### src/rtl/subterranean_hash_sequencer.sv
// Command sequencer that drives a Subterranean core through init, byte absorb, finalisation, blank and squeeze rounds.
// Optional abort input is enabled by defining SUBTERRANEAN_HASH_ABORT_EN.
`timescale 1ns/1ps
module subterranean_hash_sequencer (
    input  logic         clk,
    input  logic         arstn,
`ifdef SUBTERRANEAN_HASH_ABORT_EN
    input  logic         abort,
`endif
    input  logic         start,
    input  logic         msg_empty,
    input  logic [7:0]   msg_data,
    input  logic         msg_valid,
    input  logic         msg_last,
    output logic         msg_ready,
    output logic         core_start_operation,
    output logic [3:0]   core_operation_type,
    output logic [31:0]  core_buffer_in,
    output logic [1:0]   core_buffer_in_size,
    input  logic [31:0]  core_buffer_out,
    input  logic         core_free,
    input  logic         core_finish,
    output logic [255:0] digest,
    output logic         digest_valid,
    output logic         busy
);

    typedef enum logic [3:0] {
        IDLE, INIT, GET_BYTE, ABS_BYTE, ABS_PAD, FINAL, BLANK, SQUEEZE, DONE
    } state_t;

    // Each command walks ISSUE -> HOLD (core_free still stale) -> WAIT (completion).
    typedef enum logic [1:0] {
        C_ISSUE, C_HOLD, C_WAIT
    } phase_t;

    state_t         state_reg, state_next;
    phase_t         phase_reg, phase_next;
    logic [3:0]     cnt_reg, cnt_next;
    logic [7:0]     byte_reg, byte_next;
    logic           last_reg, last_next;
    logic           empty_reg, empty_next;
    logic [255:0]   digest_reg, digest_next;
    logic           dv_reg, dv_next;

    logic           cmd_state;
    logic           cmd_done;
    logic [3:0]     cmd_type;
    logic [31:0]    cmd_buf;
    logic [1:0]     cmd_size;

`ifdef SUBTERRANEAN_HASH_ABORT_EN
    logic           abort_reg, abort_next;
    logic           abort_hit;
`endif

    assign busy         = (state_reg != IDLE) && (state_reg != DONE);
    assign digest       = digest_reg;
    assign digest_valid = dv_reg;

    assign cmd_state = (state_reg == INIT)  || (state_reg == ABS_BYTE) ||
                       (state_reg == ABS_PAD) || (state_reg == FINAL) ||
                       (state_reg == BLANK) || (state_reg == SQUEEZE);
    assign cmd_done  = cmd_state && (phase_reg == C_WAIT) && core_free;

    always_comb begin
        cmd_type = 4'h2;
        cmd_buf  = 32'h1;
        cmd_size = 2'b00;
        case (state_reg)
            INIT: begin
                cmd_type = 4'h0;
                cmd_buf  = 32'h0;
                cmd_size = 2'b11;
            end
            ABS_BYTE: begin
                cmd_buf  = {24'h000001, byte_reg};
                cmd_size = 2'b01;
            end
            SQUEEZE: begin
                cmd_type = 4'h7;
                cmd_size = 2'b11;
            end
            default: ;
        endcase
    end

    always_comb begin
        state_next           = state_reg;
        phase_next           = phase_reg;
        cnt_next             = cnt_reg;
        byte_next            = byte_reg;
        last_next            = last_reg;
        empty_next           = empty_reg;
        digest_next          = digest_reg;
        dv_next              = dv_reg;
        msg_ready            = 1'b0;
        core_start_operation = 1'b0;
        core_operation_type  = 4'h0;
        core_buffer_in       = 32'h0;
        core_buffer_in_size  = 2'b11;
`ifdef SUBTERRANEAN_HASH_ABORT_EN
        abort_next           = abort_reg;
        abort_hit            = busy && (abort || abort_reg);
`endif

        if (cmd_state) begin
            case (phase_reg)
                C_ISSUE: begin
                    if (core_free) begin
                        core_start_operation = 1'b1;
                        core_operation_type  = cmd_type;
                        core_buffer_in       = cmd_buf;
                        core_buffer_in_size  = cmd_size;
                        phase_next           = C_HOLD;
                    end
                end
                C_HOLD:  phase_next = C_WAIT;
                C_WAIT:  if (core_free) phase_next = C_ISSUE;
                default: phase_next = C_ISSUE;
            endcase
            if (state_reg == SQUEEZE && phase_reg != C_ISSUE && core_finish)
                digest_next = {core_buffer_out, digest_reg[255:32]};
        end

        case (state_reg)
            IDLE, DONE: begin
                if (start) begin
                    dv_next    = 1'b0;
                    empty_next = msg_empty;
                    state_next = INIT;
                    phase_next = C_ISSUE;
                    cnt_next   = 4'd0;
                end
            end
            GET_BYTE: begin
                msg_ready = 1'b1;
                if (msg_valid) begin
                    byte_next  = msg_data;
                    last_next  = msg_last;
                    state_next = ABS_BYTE;
                    cnt_next   = 4'd0;
                end
            end
            INIT: begin
                if (cmd_done) begin
                    state_next = empty_reg ? FINAL : GET_BYTE;
                    cnt_next   = 4'd0;
                end
            end
            ABS_BYTE: begin
                if (cmd_done) begin
                    state_next = ABS_PAD;
                    cnt_next   = 4'd0;
                end
            end
            ABS_PAD: begin
                if (cmd_done) begin
                    state_next = last_reg ? FINAL : GET_BYTE;
                    cnt_next   = 4'd0;
                end
            end
            FINAL: begin
                if (cmd_done) begin
                    if (cnt_reg == 4'd1) begin
                        state_next = BLANK;
                        cnt_next   = 4'd0;
                    end else begin
                        cnt_next = cnt_reg + 4'd1;
                    end
                end
            end
            BLANK: begin
                if (cmd_done) begin
                    if (cnt_reg == 4'd7) begin
                        state_next = SQUEEZE;
                        cnt_next   = 4'd0;
                    end else begin
                        cnt_next = cnt_reg + 4'd1;
                    end
                end
            end
            SQUEEZE: begin
                if (cmd_done) begin
                    if (cnt_reg == 4'd7) begin
                        state_next = DONE;
                        dv_next    = 1'b1;
                        cnt_next   = 4'd0;
                    end else begin
                        cnt_next = cnt_reg + 4'd1;
                    end
                end
            end
            default: begin
                state_next = IDLE;
                phase_next = C_ISSUE;
                cnt_next   = 4'd0;
            end
        endcase

`ifdef SUBTERRANEAN_HASH_ABORT_EN
        // An abort is remembered until no command is outstanding, then drops to IDLE.
        if (abort_hit) begin
            abort_next = 1'b1;
            if (state_reg == GET_BYTE || (cmd_state && phase_reg == C_ISSUE) || cmd_done) begin
                msg_ready            = 1'b0;
                core_start_operation = 1'b0;
                core_operation_type  = 4'h0;
                core_buffer_in       = 32'h0;
                core_buffer_in_size  = 2'b11;
                state_next           = IDLE;
                phase_next           = C_ISSUE;
                cnt_next             = 4'd0;
                dv_next              = 1'b0;
                abort_next           = 1'b0;
            end
        end
`endif
    end

    always_ff @(posedge clk or negedge arstn) begin
        if (!arstn) begin
            state_reg  <= IDLE;
            phase_reg  <= C_ISSUE;
            cnt_reg    <= 4'd0;
            byte_reg   <= 8'h00;
            last_reg   <= 1'b0;
            empty_reg  <= 1'b0;
            digest_reg <= 256'h0;
            dv_reg     <= 1'b0;
`ifdef SUBTERRANEAN_HASH_ABORT_EN
            abort_reg  <= 1'b0;
`endif
        end else begin
            state_reg  <= state_next;
            phase_reg  <= phase_next;
            cnt_reg    <= cnt_next;
            byte_reg   <= byte_next;
            last_reg   <= last_next;
            empty_reg  <= empty_next;
            digest_reg <= digest_next;
            dv_reg     <= dv_next;
`ifdef SUBTERRANEAN_HASH_ABORT_EN
            abort_reg  <= abort_next;
`endif
        end
    end

endmodule

### config.mk
export PLATFORM = asap7
export DESIGN_NAME = subterranean_hash_sequencer
export DESIGN_NICKNAME = d
export VERILOG_FILES = /design/src/rtl/subterranean_hash_sequencer.sv
export SDC_FILE = /design/constraint.sdc
export NUM_CORES = 1
export LEC_CHECK = 0
export BUFFER_PORTS_ARGS = -buffer_cell BUFx2_ASAP7_75t_R
export CAP_MARGIN = 20
export CORE_MARGIN = 1
export CORE_UTILIZATION = 40
export CORNER = BC
export DETAILED_ROUTE_END_ITERATION = 10
export GPL_TIMING_DRIVEN = 0
export REMOVE_ABC_BUFFERS = 1
export SYNTH_ARGS = -nofsm -noshare
export SYNTH_HDL_FRONTEND = slang
export SYNTH_SLANG_ARGS = --single-unit
### constraint.sdc
# times in ps, capacitances in fF
create_clock -name clk -period 250 [get_ports clk]
set_clock_uncertainty 15 [all_clocks]
set_input_delay 50 -clock clk [delete_from_list [all_inputs] [get_ports clk]]
set_output_delay 50 -clock clk [all_outputs]
set_load 0.5 [all_outputs]
==> key figures, run 1 <==
Status
  – Outcome: finished, violations left
  – Violated checks: setup timing

Critical path
  – Crit path launch type: register
  – Worst EP required: roughly 190 ps
  – Critical Path Start: state_reg[0]
  – RR Endpoint: digest[180]
  – Worst Path Class, Setup: register to primary output
  – Setup slack, reg-to-reg: -13 ps
  – Max FO, Critical Path: 4
  – RR Startpoint: state_reg[0]
  – Worst reg-to-reg path cell count: 10
  – CP Capture Type: primary output
  – CP arrival: 213 ps

STA
  – RSZ-0062 raised after global routing: true
  – Peak Freq: 3590 MHz
  – Crit path time final: between 200 and 300 ps
  – Fin Setup TNS: -1208 ps
  – Hold Violations, Final: 0
  – Worst hold margin: 2.15 ps
  – Measured slew at the worst slew-check pin: about 240 ps
  – Final period utilization: 1.11
  – Final slew viol count: 0
  – Final setup vio count: 140
  – Final setup margin: -28.4 ps
  – Worst slew margin: 0.253

Floorplan
  – Core Footprint: about 460 um2
  – Die Y-Extent: ~24 um
  – Initial cell density of the core: 0.405
  – Io pins: about 350
  – Die Wd: around 24 um
  – Area of the die: 553 um2
  – Row Count: about 80

Placed design
  – Port buffer count: 321
  – Post-DP HPWL: 2960 um
  – Final GP Congestion: about 0.55

Yosys
  – Synth warnings: 1
  – Main synth FF type: DFFASRHQNx1
  – Mapped Avg Cell Area: about 0.14 um2
  – Cell area after synthesis: 185 um2
  – Syn Inst Count: ~1300
  – Synth area leader: DFFASRHQNx1
  – Share of the synthesized area in the top cell type: 0.567
  – Distinct cells, synth: 32
  – Post-synthesis register bit count: 277
  – Largest cells by area after synthesis: DFFASRHQNx1 (57%), OA21x2 (13%), OR3x1 (11%), INVx1 (6.5%), BUFx2 (2.8%)
  – Register area share after synthesis: 0.567
  – Synth cell count leaders: DFFASRHQNx1 (277), INVx1 (274), OA21x2 (242), OR3x1 (229), BUFx2 (71)
  – Count leader, synth: DFFASRHQNx1
  – Fraction of registers with async set/reset: 1.00

Global route
  – M3 Usage GRT: 0.202
  – Largest net degree at the start of global routing: between 90 and 100
  – M4 usage: 0.0416
  – Vias in the first global route: roughly 13000
  – First-pass GRT wire length: 7500 um
  – Global route hottest layer: M2
  – M2 usage: 0.253
  – Gr ovfl total: 0
  – Total GRT Usage: 0.106

Route
  – DRT iter0 DRCs: between 200 and 250
  – Vias post-DR: 14800
  – Drt wl/cell: 2.34 um
  – DRT Pass-1 Iters: 4
  – Vias per std cell: just under 7
  – Post-route ant nets: 0
  – Post-route DRC: 0
  – Drt total wl: about 5000 um

Clocking
  – CTS tree: built
  – CTS H-tree lvls: 1
  – Root buffer cell: BUFx8
  – CTS clk-pin slew, worst paths: 15 ps
  – Clock Path Buffers: 3
  – Clock latency on the worst-skew pair: 65 ps
  – CTS Buf Count: 16
  – Clock Sink Count: ~280

Layout
  – Layout Nets: a little over 2000
  – Max reg flops: ~260
  – Footprint of the multi-input gates: 61.8 um2
  – Filler cell count: 2420
  – Share of cells above drive strength 1: 0.438
  – FF+latch area: roughly 110 um2
  – Number of diodes: 0
  – Area Overhead vs Synth: 40.7%

Power and ir drop
  – Leakage: ~150 nW
  – VDD IR max: 16.1 mV
  – Power density over the cells: approximately 37000 mW/mm2

Run
  – Max-Cap Viols: 0

Min path
  – Hold/Removal Path Class: primary input to async pin
-- cells in the final DEF (no fill, tap or decap), types with 5 or more instances in the layout --
| master | netlist | layout |
|---|---|---|
| AND2x2 | 38 | 10 |
| OR4x1 | 7 | 9 |
| BUFx3 | 26 | 48 |
| AO21x1 | 17 | 17 |
| OR3x1 | 229 | 229 |
| BUFx16f | 0 | 29 |
| NOR2x1 | 11 | 11 |
| NAND2x1 | 12 | 10 |
| BUFx12f | 0 | 53 |
| BUFx4f | 11 | 5 |
| BUFx2 | 71 | 375 |
| OA21x2 | 242 | 242 |
| DFFASRHQNx1 | 277 | 277 |
| AO21x2 | 20 | 20 |
| INVx1 | 274 | 269 |
| TIELOx1 | 1 | 24 |
| AND2x4 | 0 | 28 |
| BUFx6f | 4 | 35 |
| BUFx8 | 0 | 11 |
| TIEHIx1 | 1 | 277 |
-- through the flow --
stage | util | setup slack [ps] | area [um2] | cells | total power, W
after floorplan | - | -837 | 189 | 1469 | 0.00590
after global placement | 0.474 | -1347 | 217 | 1948 | 0.00716
after detailed placement | 0.491 | -172 | 224 | 1973 | 0.00751
after CTS | 0.563 | -29.3 | 257 | 2175 | 0.00952
after global routing | 0.570 | -37.4 | 261 | 2198 | 0.00996
final | 0.570 | -28.4 | 261 | 2198 | 0.00963
-- critical path, cell delays in order (launching register included) --
cell and delay [ps]:
DFFASRHQNx1 48, BUFx3 19, OR4x2 35, BUFx6f 16, AND4x1 11, INVx1 6, BUFx3 12
-- logic make-up after synthesis --
group / after synthesis / synth area share
AOI/OAI and AO/OA: 293 / 0.162
buffers and inverters: 387 / 0.115
DFF: 277 / 0.567
and+or+nand+nor: 323 / 0.156
other: 2 / 0.000472
-- worst max-delay path by stage --
stage | endpoint | slack, ps | cells after the start
6_report | core_buffer_in_size[0] | -28 | 6
3_5_place_dp | digest[244] | -172 | 8
3_3_place_gp | digest[244] | -1347 | 5
5_1_grt | core_buffer_in_size[0] | -37 | 7
4_1_cts | core_buffer_in_size[0] | -29 | 6
2_1_floorplan | digest[230] | -837 | 5
-- where the power goes --
group          internal [W]  switching [W]
sequential          0.00300       0.000275
combinational       0.00277        0.00227
clock              0.000705       0.000606
-- area by class of cell --
| type | instances | share of cell area |
|---|---|---|
| tie cells | 301 | 0.0505 |
| clock buffers | 24 | 0.0240 |
| multi-input cells | 622 | 0.237 |
| inverters | 275 | 0.0466 |
| flip-flops and latches | 277 | 0.403 |
| repair buffers | 537 | 0.220 |
| clock inverters | 4 | 0.00134 |
| well taps | 158 | 0.0177 |
-- routing by layer --
| metal | routed length, um | vias to the layer above |
|---|---|---|
| M7 | 0 | - |
| M6 | 0 | 0 |
| M2 | 1960 | 8369 |
| M3 | 2380 | 978 |
| M4 | 600 | 233 |
| M1 | - | 5246 |
| M5 | 203 | 0 |
-- timing repair --
item | CTS | global route
setup endpoints to repair | 275 | 258
endpoints found under the hold margin | 89 | 9
hold buffers | 59 | 9
cloned | 51 | 14
resized for setup | 197 | 74
setup buffers | 67 | 24
pin swaps | 50 | 20
Power figures use the tool's default switching activity.
==> run 2, diff against run 1 <==
Settings changed: SKIP_LAST_GASP set to 1.
==> run 2 against run 1 <==
Net effect:
- the flow still finishes with violations (setup timing)
- count of clock-buffer cells in the layout unchanged
- critical path type unchanged
- via count rose by 0.11%
- sequential power hardly changed
- routed wire length about the same
- combinational power about the same
- first-iteration DRC count rose by 0.40%
- die area did not move
- flip-flop and latch count unchanged
- worst setup slack gained 0.49 ps
- clock power hardly changed
- largest cell class unchanged
- non-clock buffer count up 1
- register-to-register slack about the same
==> key figures, run 2 (synthesis gave the netlist of run 1 again) <==
Layout
  – Footprint of the multi-input gates: 61.8 um2 (about the same)
  – Final Util: 0.570 (about the same)
  – Most common cell after layout, fill and taps aside: BUFx2
  – Number of diodes: 0 (unchanged)
  – Share of cells above drive strength 1: 0.438 (about the same)
  – Layout Nets: 2079 (+0.048%)
  – Area Overhead vs Synth: 40.6% (about the same)
  – Max reg flops: 256 (unchanged)
  – FF+latch area: 105 um2 (unchanged)
  – Most frequent cells in the layout: BUFx2 (378), DFFASRHQNx1 (277), TIEHIx1 (277)
  – Filler cell count: 2416 (-0.17%)

STA
  – Fin Setup TNS: -1105 ps (+103 ps)
  – Final setup margin: -27.9 ps (+0.490 ps)
  – Final period utilization: 1.11 (-0.00196)
  – Measured slew at the worst slew-check pin: 270 ps (+31.1 ps)
  – Hold Violations, Final: 0 (unchanged)
  – Worst slew margin: 0.156 (-0.0973)
  – Final setup vio count: 136 (-2.9%)
  – Final slew viol count: 0 (unchanged)
  – Peak Freq: 3600 MHz (+0.18%)
  – Crit path time final: 278 ps (-0.489 ps)
  – RSZ-0062 raised after global routing: true

Global route
  – M3 Usage GRT: 0.202 (-0.000267)
  – M2 usage: 0.254 (+0.000598)
  – First-pass GRT wire length: 7490 um (about the same)
  – Gr ovfl total: 0 (unchanged)
  – Largest net degree at the start of global routing: 99 (unchanged)
  – M4 usage: 0.0411 (-0.000487)
  – Vias in the first global route: 13000 (-0.17%)
  – Total GRT Usage: 0.106 (about the same)
  – Global route hottest layer: M2

Route
  – Post-route ant nets: 0 (unchanged)
  – DRT Pass-1 Iters: 4 (unchanged)
  – Vias post-DR: 14800 (+0.11%)
  – Drt total wl: 5130 um (about the same)
  – Post-route DRC: 0 (unchanged)
  – Vias per std cell: 6.75 (about the same)
  – DRT iter0 DRCs: 248 (+0.40%)
  – Drt wl/cell: 2.33 um (about the same)

Status
  – Outcome: finished, violations left
  – Violated checks: setup timing

Floorplan
  – Die Wd: 23.5 um (unchanged)
  – Area of the die: 553 um2 (unchanged)
  – Core Footprint: 457 um2 (unchanged)
  – Die Y-Extent: 23.5 um (unchanged)
  – Row Count: 79 (unchanged)
  – Initial cell density of the core: 0.405 (unchanged)
  – Io pins: 346 (unchanged)

Clocking
  – CTS tree: built
  – CTS clk-pin slew, worst paths: 14 ps (about the same)
  – Root buffer cell: BUFx8
  – Clock latency on the worst-skew pair: 65 ps (about the same)
  – CTS Buf Count: 16 (unchanged)
  – CTS H-tree lvls: 1 (unchanged)
  – Clock Path Buffers: 3 (unchanged)
  – Clock Sink Count: 277 (unchanged)

Placed design
  – DP Worst Slack: -172 ps (unchanged)
  – Port buffer count: 321 (unchanged)
  – Final GP Congestion: 0.555 (unchanged)
  – Post-DP HPWL: 2960 um (unchanged)

Run
  – Max-Cap Viols: 0 (unchanged)

Critical path
  – Worst EP required: 185 ps (about the same)
  – Worst Path Class, Setup: register to primary output
  – CP arrival: 213 ps (about the same)
  – CP Capture Type: primary output
  – Max FO, Critical Path: 4 (unchanged)
  – Crit path launch type: register
  – Setup slack, reg-to-reg: -12 ps (about the same)

Min path
  – Hold/Removal Path Class: primary input to async pin

Power and ir drop
  – Power density over the cells: 37000 mW/mm2 (about the same)
  – Leakage: 149 nW (-0.19%)
  – VDD IR max: 16.1 mV (unchanged)
-- run 2: report_power, final --
part           switching [W]  total (W)  internal, W  leakage (nW)
sequential          0.000275    0.00328      0.00300          33.1
combinational        0.00227    0.00504      0.00277           109
clock               0.000608    0.00131     0.000705          6.39
total                0.00315    0.00962      0.00647           149
-- run 2: timing repair --
action | 4_1_cts | 5_1_grt
hold buffers | 59 | 9
resized for setup | 191 | 71
endpoints found under the hold margin | 89 | 9
setup buffers | 67 | 24
cloned | 51 | 15
endpoints found under the setup margin | 275 | 258
pin swaps | 41 | 29
-- run 2: critical path, cell delays in order, from the launching register on --
cell and delay (ps):
DFFASRHQNx1 48, BUFx3 19, OR4x2 35, BUFx6f 16
AND4x1 11, INVx1 6, BUFx3 12
-- run 2: per-layer routing --
layer  part of all wire  wire (um)  vias up
M7                    0          0        -
M3                 0.46       2380      987
M6                    0          0        0
M2                 0.38       1950     8369
M1                    -          -     5248
M5                0.040        205        0
M4                 0.12        599      238
-- run 2: final cells by class --
type / instances / share of cell area
clock inverter: 4 / 0.00134
inverter: 275 / 0.0465
timing repair buffer: 538 / 0.220
sequential: 277 / 0.403
clock buffer: 24 / 0.0240
tap: 158 / 0.0177
tie: 301 / 0.0505
multi-input combinational: 622 / 0.237
-- run 2: through the flow --
stage                     power, W  area, um2  hold slack (ps)  cells
after floorplan            0.00590        189             18.1   1469
after global placement     0.00716        217             23.4   1948
after detailed placement   0.00751        224             23.4   1973
after CTS                  0.00951        257            0.144   2175
after global routing       0.00995        260           0.0272   2199
final                      0.00962        260             2.15   2199
-- run 2: final timing paths --
| path | start | end | cells after the start |
|---|---|---|---|
| setup / recovery | state_reg[0] | core_buffer_in_size[0] | 6 |
| hold / removal | arstn | phase_reg[0] | 4 |
| setup reg to reg | state_reg[0] | digest[180] | 10 |
| hold reg to reg | digest_valid | digest_valid | 1 |
| max in group asynchronous | arstn | digest[33] | 5 |
| min in group clk | core_buffer_out[28] | digest[252] | 4 |
==> run 3, diff against run 2 <==
Settings changed: CELL_PAD_IN_SITES_DETAIL_PLACEMENT set to 0, CELL_PAD_IN_SITES_GLOBAL_PLACEMENT set to 1, CORE_ASPECT_RATIO set to 1.75, PLACE_DENSITY_LB_ADDON set to 0.1.
==> run 3 against run 2 <==
Net effect:
- non-clock buffer count decreased by 29
- largest power group unchanged
- die area rose by 0.61%
- count of clock-buffer cells in the layout shrank 5
- final cell count increased by 0.73%
- clock power is 8% lower
- design area down 1.7%
- the run still ends with setup timing unresolved
- sequential share of layout area increased by 0.70 points
- global-route usage is 0.47 points lower
- flip-flop and latch count unchanged
- critical endpoint unchanged
- register-to-register slack got worse by 12 ps
- worst setup slack better by 0.80 ps
==> key figures, run 3 (synthesis gave the netlist of run 1 again) <==
Power and ir drop
  – VDD IR max: 16.0 mV (-0.31%)
  – Power share of the sequential group: 0.357 (+0.017)
  – Sw frac: 0.331 (+0.00374)
  – Leakage: 139 nW (-6.5%)
  – Clock share of power: 0.131 (-0.005)
  – Power density over the cells: 35800 mW/mm2 (-3.1%)
  – Combinational power share: 0.511 (-0.012)
  – Internal: 0.00613 W (-5.3%)
  – Sw Pwr: 0.00304 W (-3.7%)

Critical path
  – Max FO, Critical Path: 7 (+3)
  – Crit path launch type: register
  – Worst reg-to-reg path cell count: 7 (-3)
  – Setup slack, reg-to-reg: -25 ps (-12 ps)
  – Worst Path Class, Setup: register to primary output
  – Max incr delay on CP: 43 ps (-4 ps)
  – Kind of cell adding the most delay to the critical path: buffers and inverters
  – CP max stage cell: DFFASRHQNx1
  – Critical path cell sequence: BUFx6f > OR4x2 > BUFx16f > AND4x1 > INVx1 > BUFx3
  – Worst EP required: 185 ps (about the same)
  – RR Endpoint: digest[16]
  – RR Startpoint: state_reg[2]
  – CP Capture Type: primary output
  – Crit. path cell count: 6 (unchanged)
  – CP arrival: 212 ps (about the same)
  – Buf/Inv on CP: 4 (unchanged)

STA
  – Final period utilization: 1.11 (-0.00321)
  – Crit path time final: 277 ps (-0.803 ps)
  – Measured slew at the worst slew-check pin: 282 ps (+12.4 ps)
  – Worst slew margin: 0.117 (-0.0388)
  – Final setup vio count: 246 (+81%)
  – RSZ-0062 raised after global routing: true
  – Final setup margin: -27.1 ps (+0.802 ps)
  – Final slew viol count: 0 (unchanged)
  – Peak Freq: 3610 MHz (+0.29%)
  – Hold Violations, Final: 0 (unchanged)

Layout
  – Final Util: 0.557 (-0.0122)
  – Share of cells above drive strength 1: 0.428 (-0.00959)
  – Most common cell after layout, fill and taps aside: BUFx2
  – Fin cells: 2215 (+0.73%)
  – Filler cell count: 2490 (+3.1%)
  – Max reg flops: 256 (unchanged)
  – Number of diodes: 0 (unchanged)
  – Area Overhead vs Synth: 38.2%
  – Most frequent cells in the layout: BUFx2 (373), DFFASRHQNx1 (277), TIEHIx1 (277)
  – Layout Nets: 2046 (-1.6%)

Floorplan
  – Die Y-Extent: 30.5 um (+30%)
  – Row Count: 105 (+33%)
  – Die Wd: 18.3 um (-22%)
  – Area of the die: 556 um2 (+0.61%)
  – Core Footprint: 459 um2 (+0.44%)
  – Initial cell density of the core: 0.403 (-0.00176)
  – Io pins: 346 (unchanged)

Route
  – Post-route DRC: 0 (unchanged)
  – Vias post-DR: 14300 (-3.5%)
  – Post-route ant nets: 0 (unchanged)
  – DRT iter0 DRCs: 357 (+44%)
  – Drt total wl: 4860 um (-5.4%)
  – DRT Pass-1 Iters: 4 (unchanged)
  – Vias per std cell: 6.47 (-4.2%)
  – Drt wl/cell: 2.19 um (-6.0%)

Clocking
  – CTS H-tree lvls: 1 (unchanged)
  – CTS Buf Count: 15 (-1)
  – Clock latency on the worst-skew pair: 66 ps (about the same)
  – CTS clk-pin slew, worst paths: 16 ps (+2 ps)
  – Root buffer cell: BUFx8
  – Clock Path Buffers: 3 (unchanged)
  – CTS tree: built
  – Clock Sink Count: 277 (unchanged)

Run
  – Max-Cap Viols: 0 (unchanged)

Placed design
  – Final GP Congestion: 0.547 (-1.5%)
  – Post-DP HPWL: 2920 um (-1.3%)
  – Placed cell count: 2025 (+2.6%)
  – Port buffer count: 321 (unchanged)

Global route
  – Gr ovfl total: 0 (unchanged)
  – Total GRT Usage: 0.101 (-0.00470)
  – Largest net degree at the start of global routing: 97 (-2.0%)
  – Vias in the first global route: 12800 (-1.2%)
  – First-pass GRT wire length: 7280 um (-2.8%)

Status
  – Outcome: finished, violations left
  – Violated checks: setup timing

Min path
  – Hold/Removal Path Class: primary input to register
  – Worst hold stages: 4
  – Hold path start: core_buffer_out[21]
  – Min-Delay Endpoint: digest[245]
run 3: cell count changes in the layout (fill, tap and decap cells not counted), moves of 2 or more:
cell,delta
BUFx12f,-12
BUFx6f,-7
BUFx2,-5
AND2x2,-4
AND2x4,+4
BUFx4f,-4
OR2x6,-3
BUFx16f,-2
BUFx8,-2
INVx5,+2
run 3: worst max-delay path by stage:
| stage | slack (ps) | endpoint | start |
|---|---|---|---|
| 2_1_floorplan | -837 | digest[230] | phase_reg[0] |
| 3_3_place_gp | -1307 | digest[238] | phase_reg[0] |
| 3_5_place_dp | -148 | digest[238] | state_reg[3] |
| 4_1_cts | -29 | core_buffer_in_size[0] | state_reg[0] |
| 5_1_grt | -34 | core_buffer_in_size[0] | state_reg[2] |
| 6_report | -27 | core_buffer_in_size[0] | state_reg[2] |
run 3: layer usage:
metal | up-vias | global-route usage | routed length (um)
M7 | - | 0 | 0
M1 | 5174 | - | -
M5 | 0 | 0.0191 | 124
M4 | 139 | 0.0433 | 595
M3 | 889 | 0.189 | 2230
M2 | 8121 | 0.248 | 1910
M6 | 0 | 0 | 0
run 3: power groups by stage:
| stage | clock [W] | combinational (W) | sequential (W) |
|---|---|---|---|
| floorplan | 0 | 0.00263 | 0.00327 |
| global placement | 0 | 0.00380 | 0.00332 |
| detailed placement | 0 | 0.00414 | 0.00335 |
| CTS | 0.00122 | 0.00463 | 0.00328 |
| global route | 0.00126 | 0.00492 | 0.00331 |
| finish | 0.00120 | 0.00468 | 0.00327 |
run 3: layout make-up:
class | instances | area (um2) | share of cell area
sequential | 277 | 105 | 0.410
tap | 210 | 6.12 | 0.0239
timing repair buffer | 509 | 52.1 | 0.203
tie | 301 | 13.2 | 0.0514
multi-input combinational | 619 | 61.5 | 0.240
inverter | 275 | 12.2 | 0.0476
clock buffer | 19 | 5.19 | 0.0203
clock inverter | 5 | 0.744 | 0.00290
run 3: repair_timing:
action	4_1_cts	5_1_grt
hold endpoints to repair	77	3
hold buffers	61	3
gates cloned	38	3
setup buffers	56	11
pin swaps	33	13
resized for setup	171	15
endpoints found under the setup margin	275	268
run 3: tightest hold or removal path, cell delays in order:
cell	delay, ps
BUFx2	10
BUFx2	12
AND2x4	12
AO21x2	13
run 3: metrics by stage:
step | cell area (um2) | power, W | worst slack, ps | setup TNS, ps | hold WS [ps]
4_1_cts | 254 | 0.00913 | -28.9 | -3163 | 0.0297
6_report | 256 | 0.00916 | -27.1 | -3358 | 3.89
2_1_floorplan | 189 | 0.00590 | -837 | -211234 | 18.1
3_3_place_gp | 218 | 0.00713 | -1307 | -374157 | 23.3
3_5_place_dp | 226 | 0.00748 | -148 | -30356 | 24.5
5_1_grt | 256 | 0.00949 | -34.3 | -4376 | 0.616
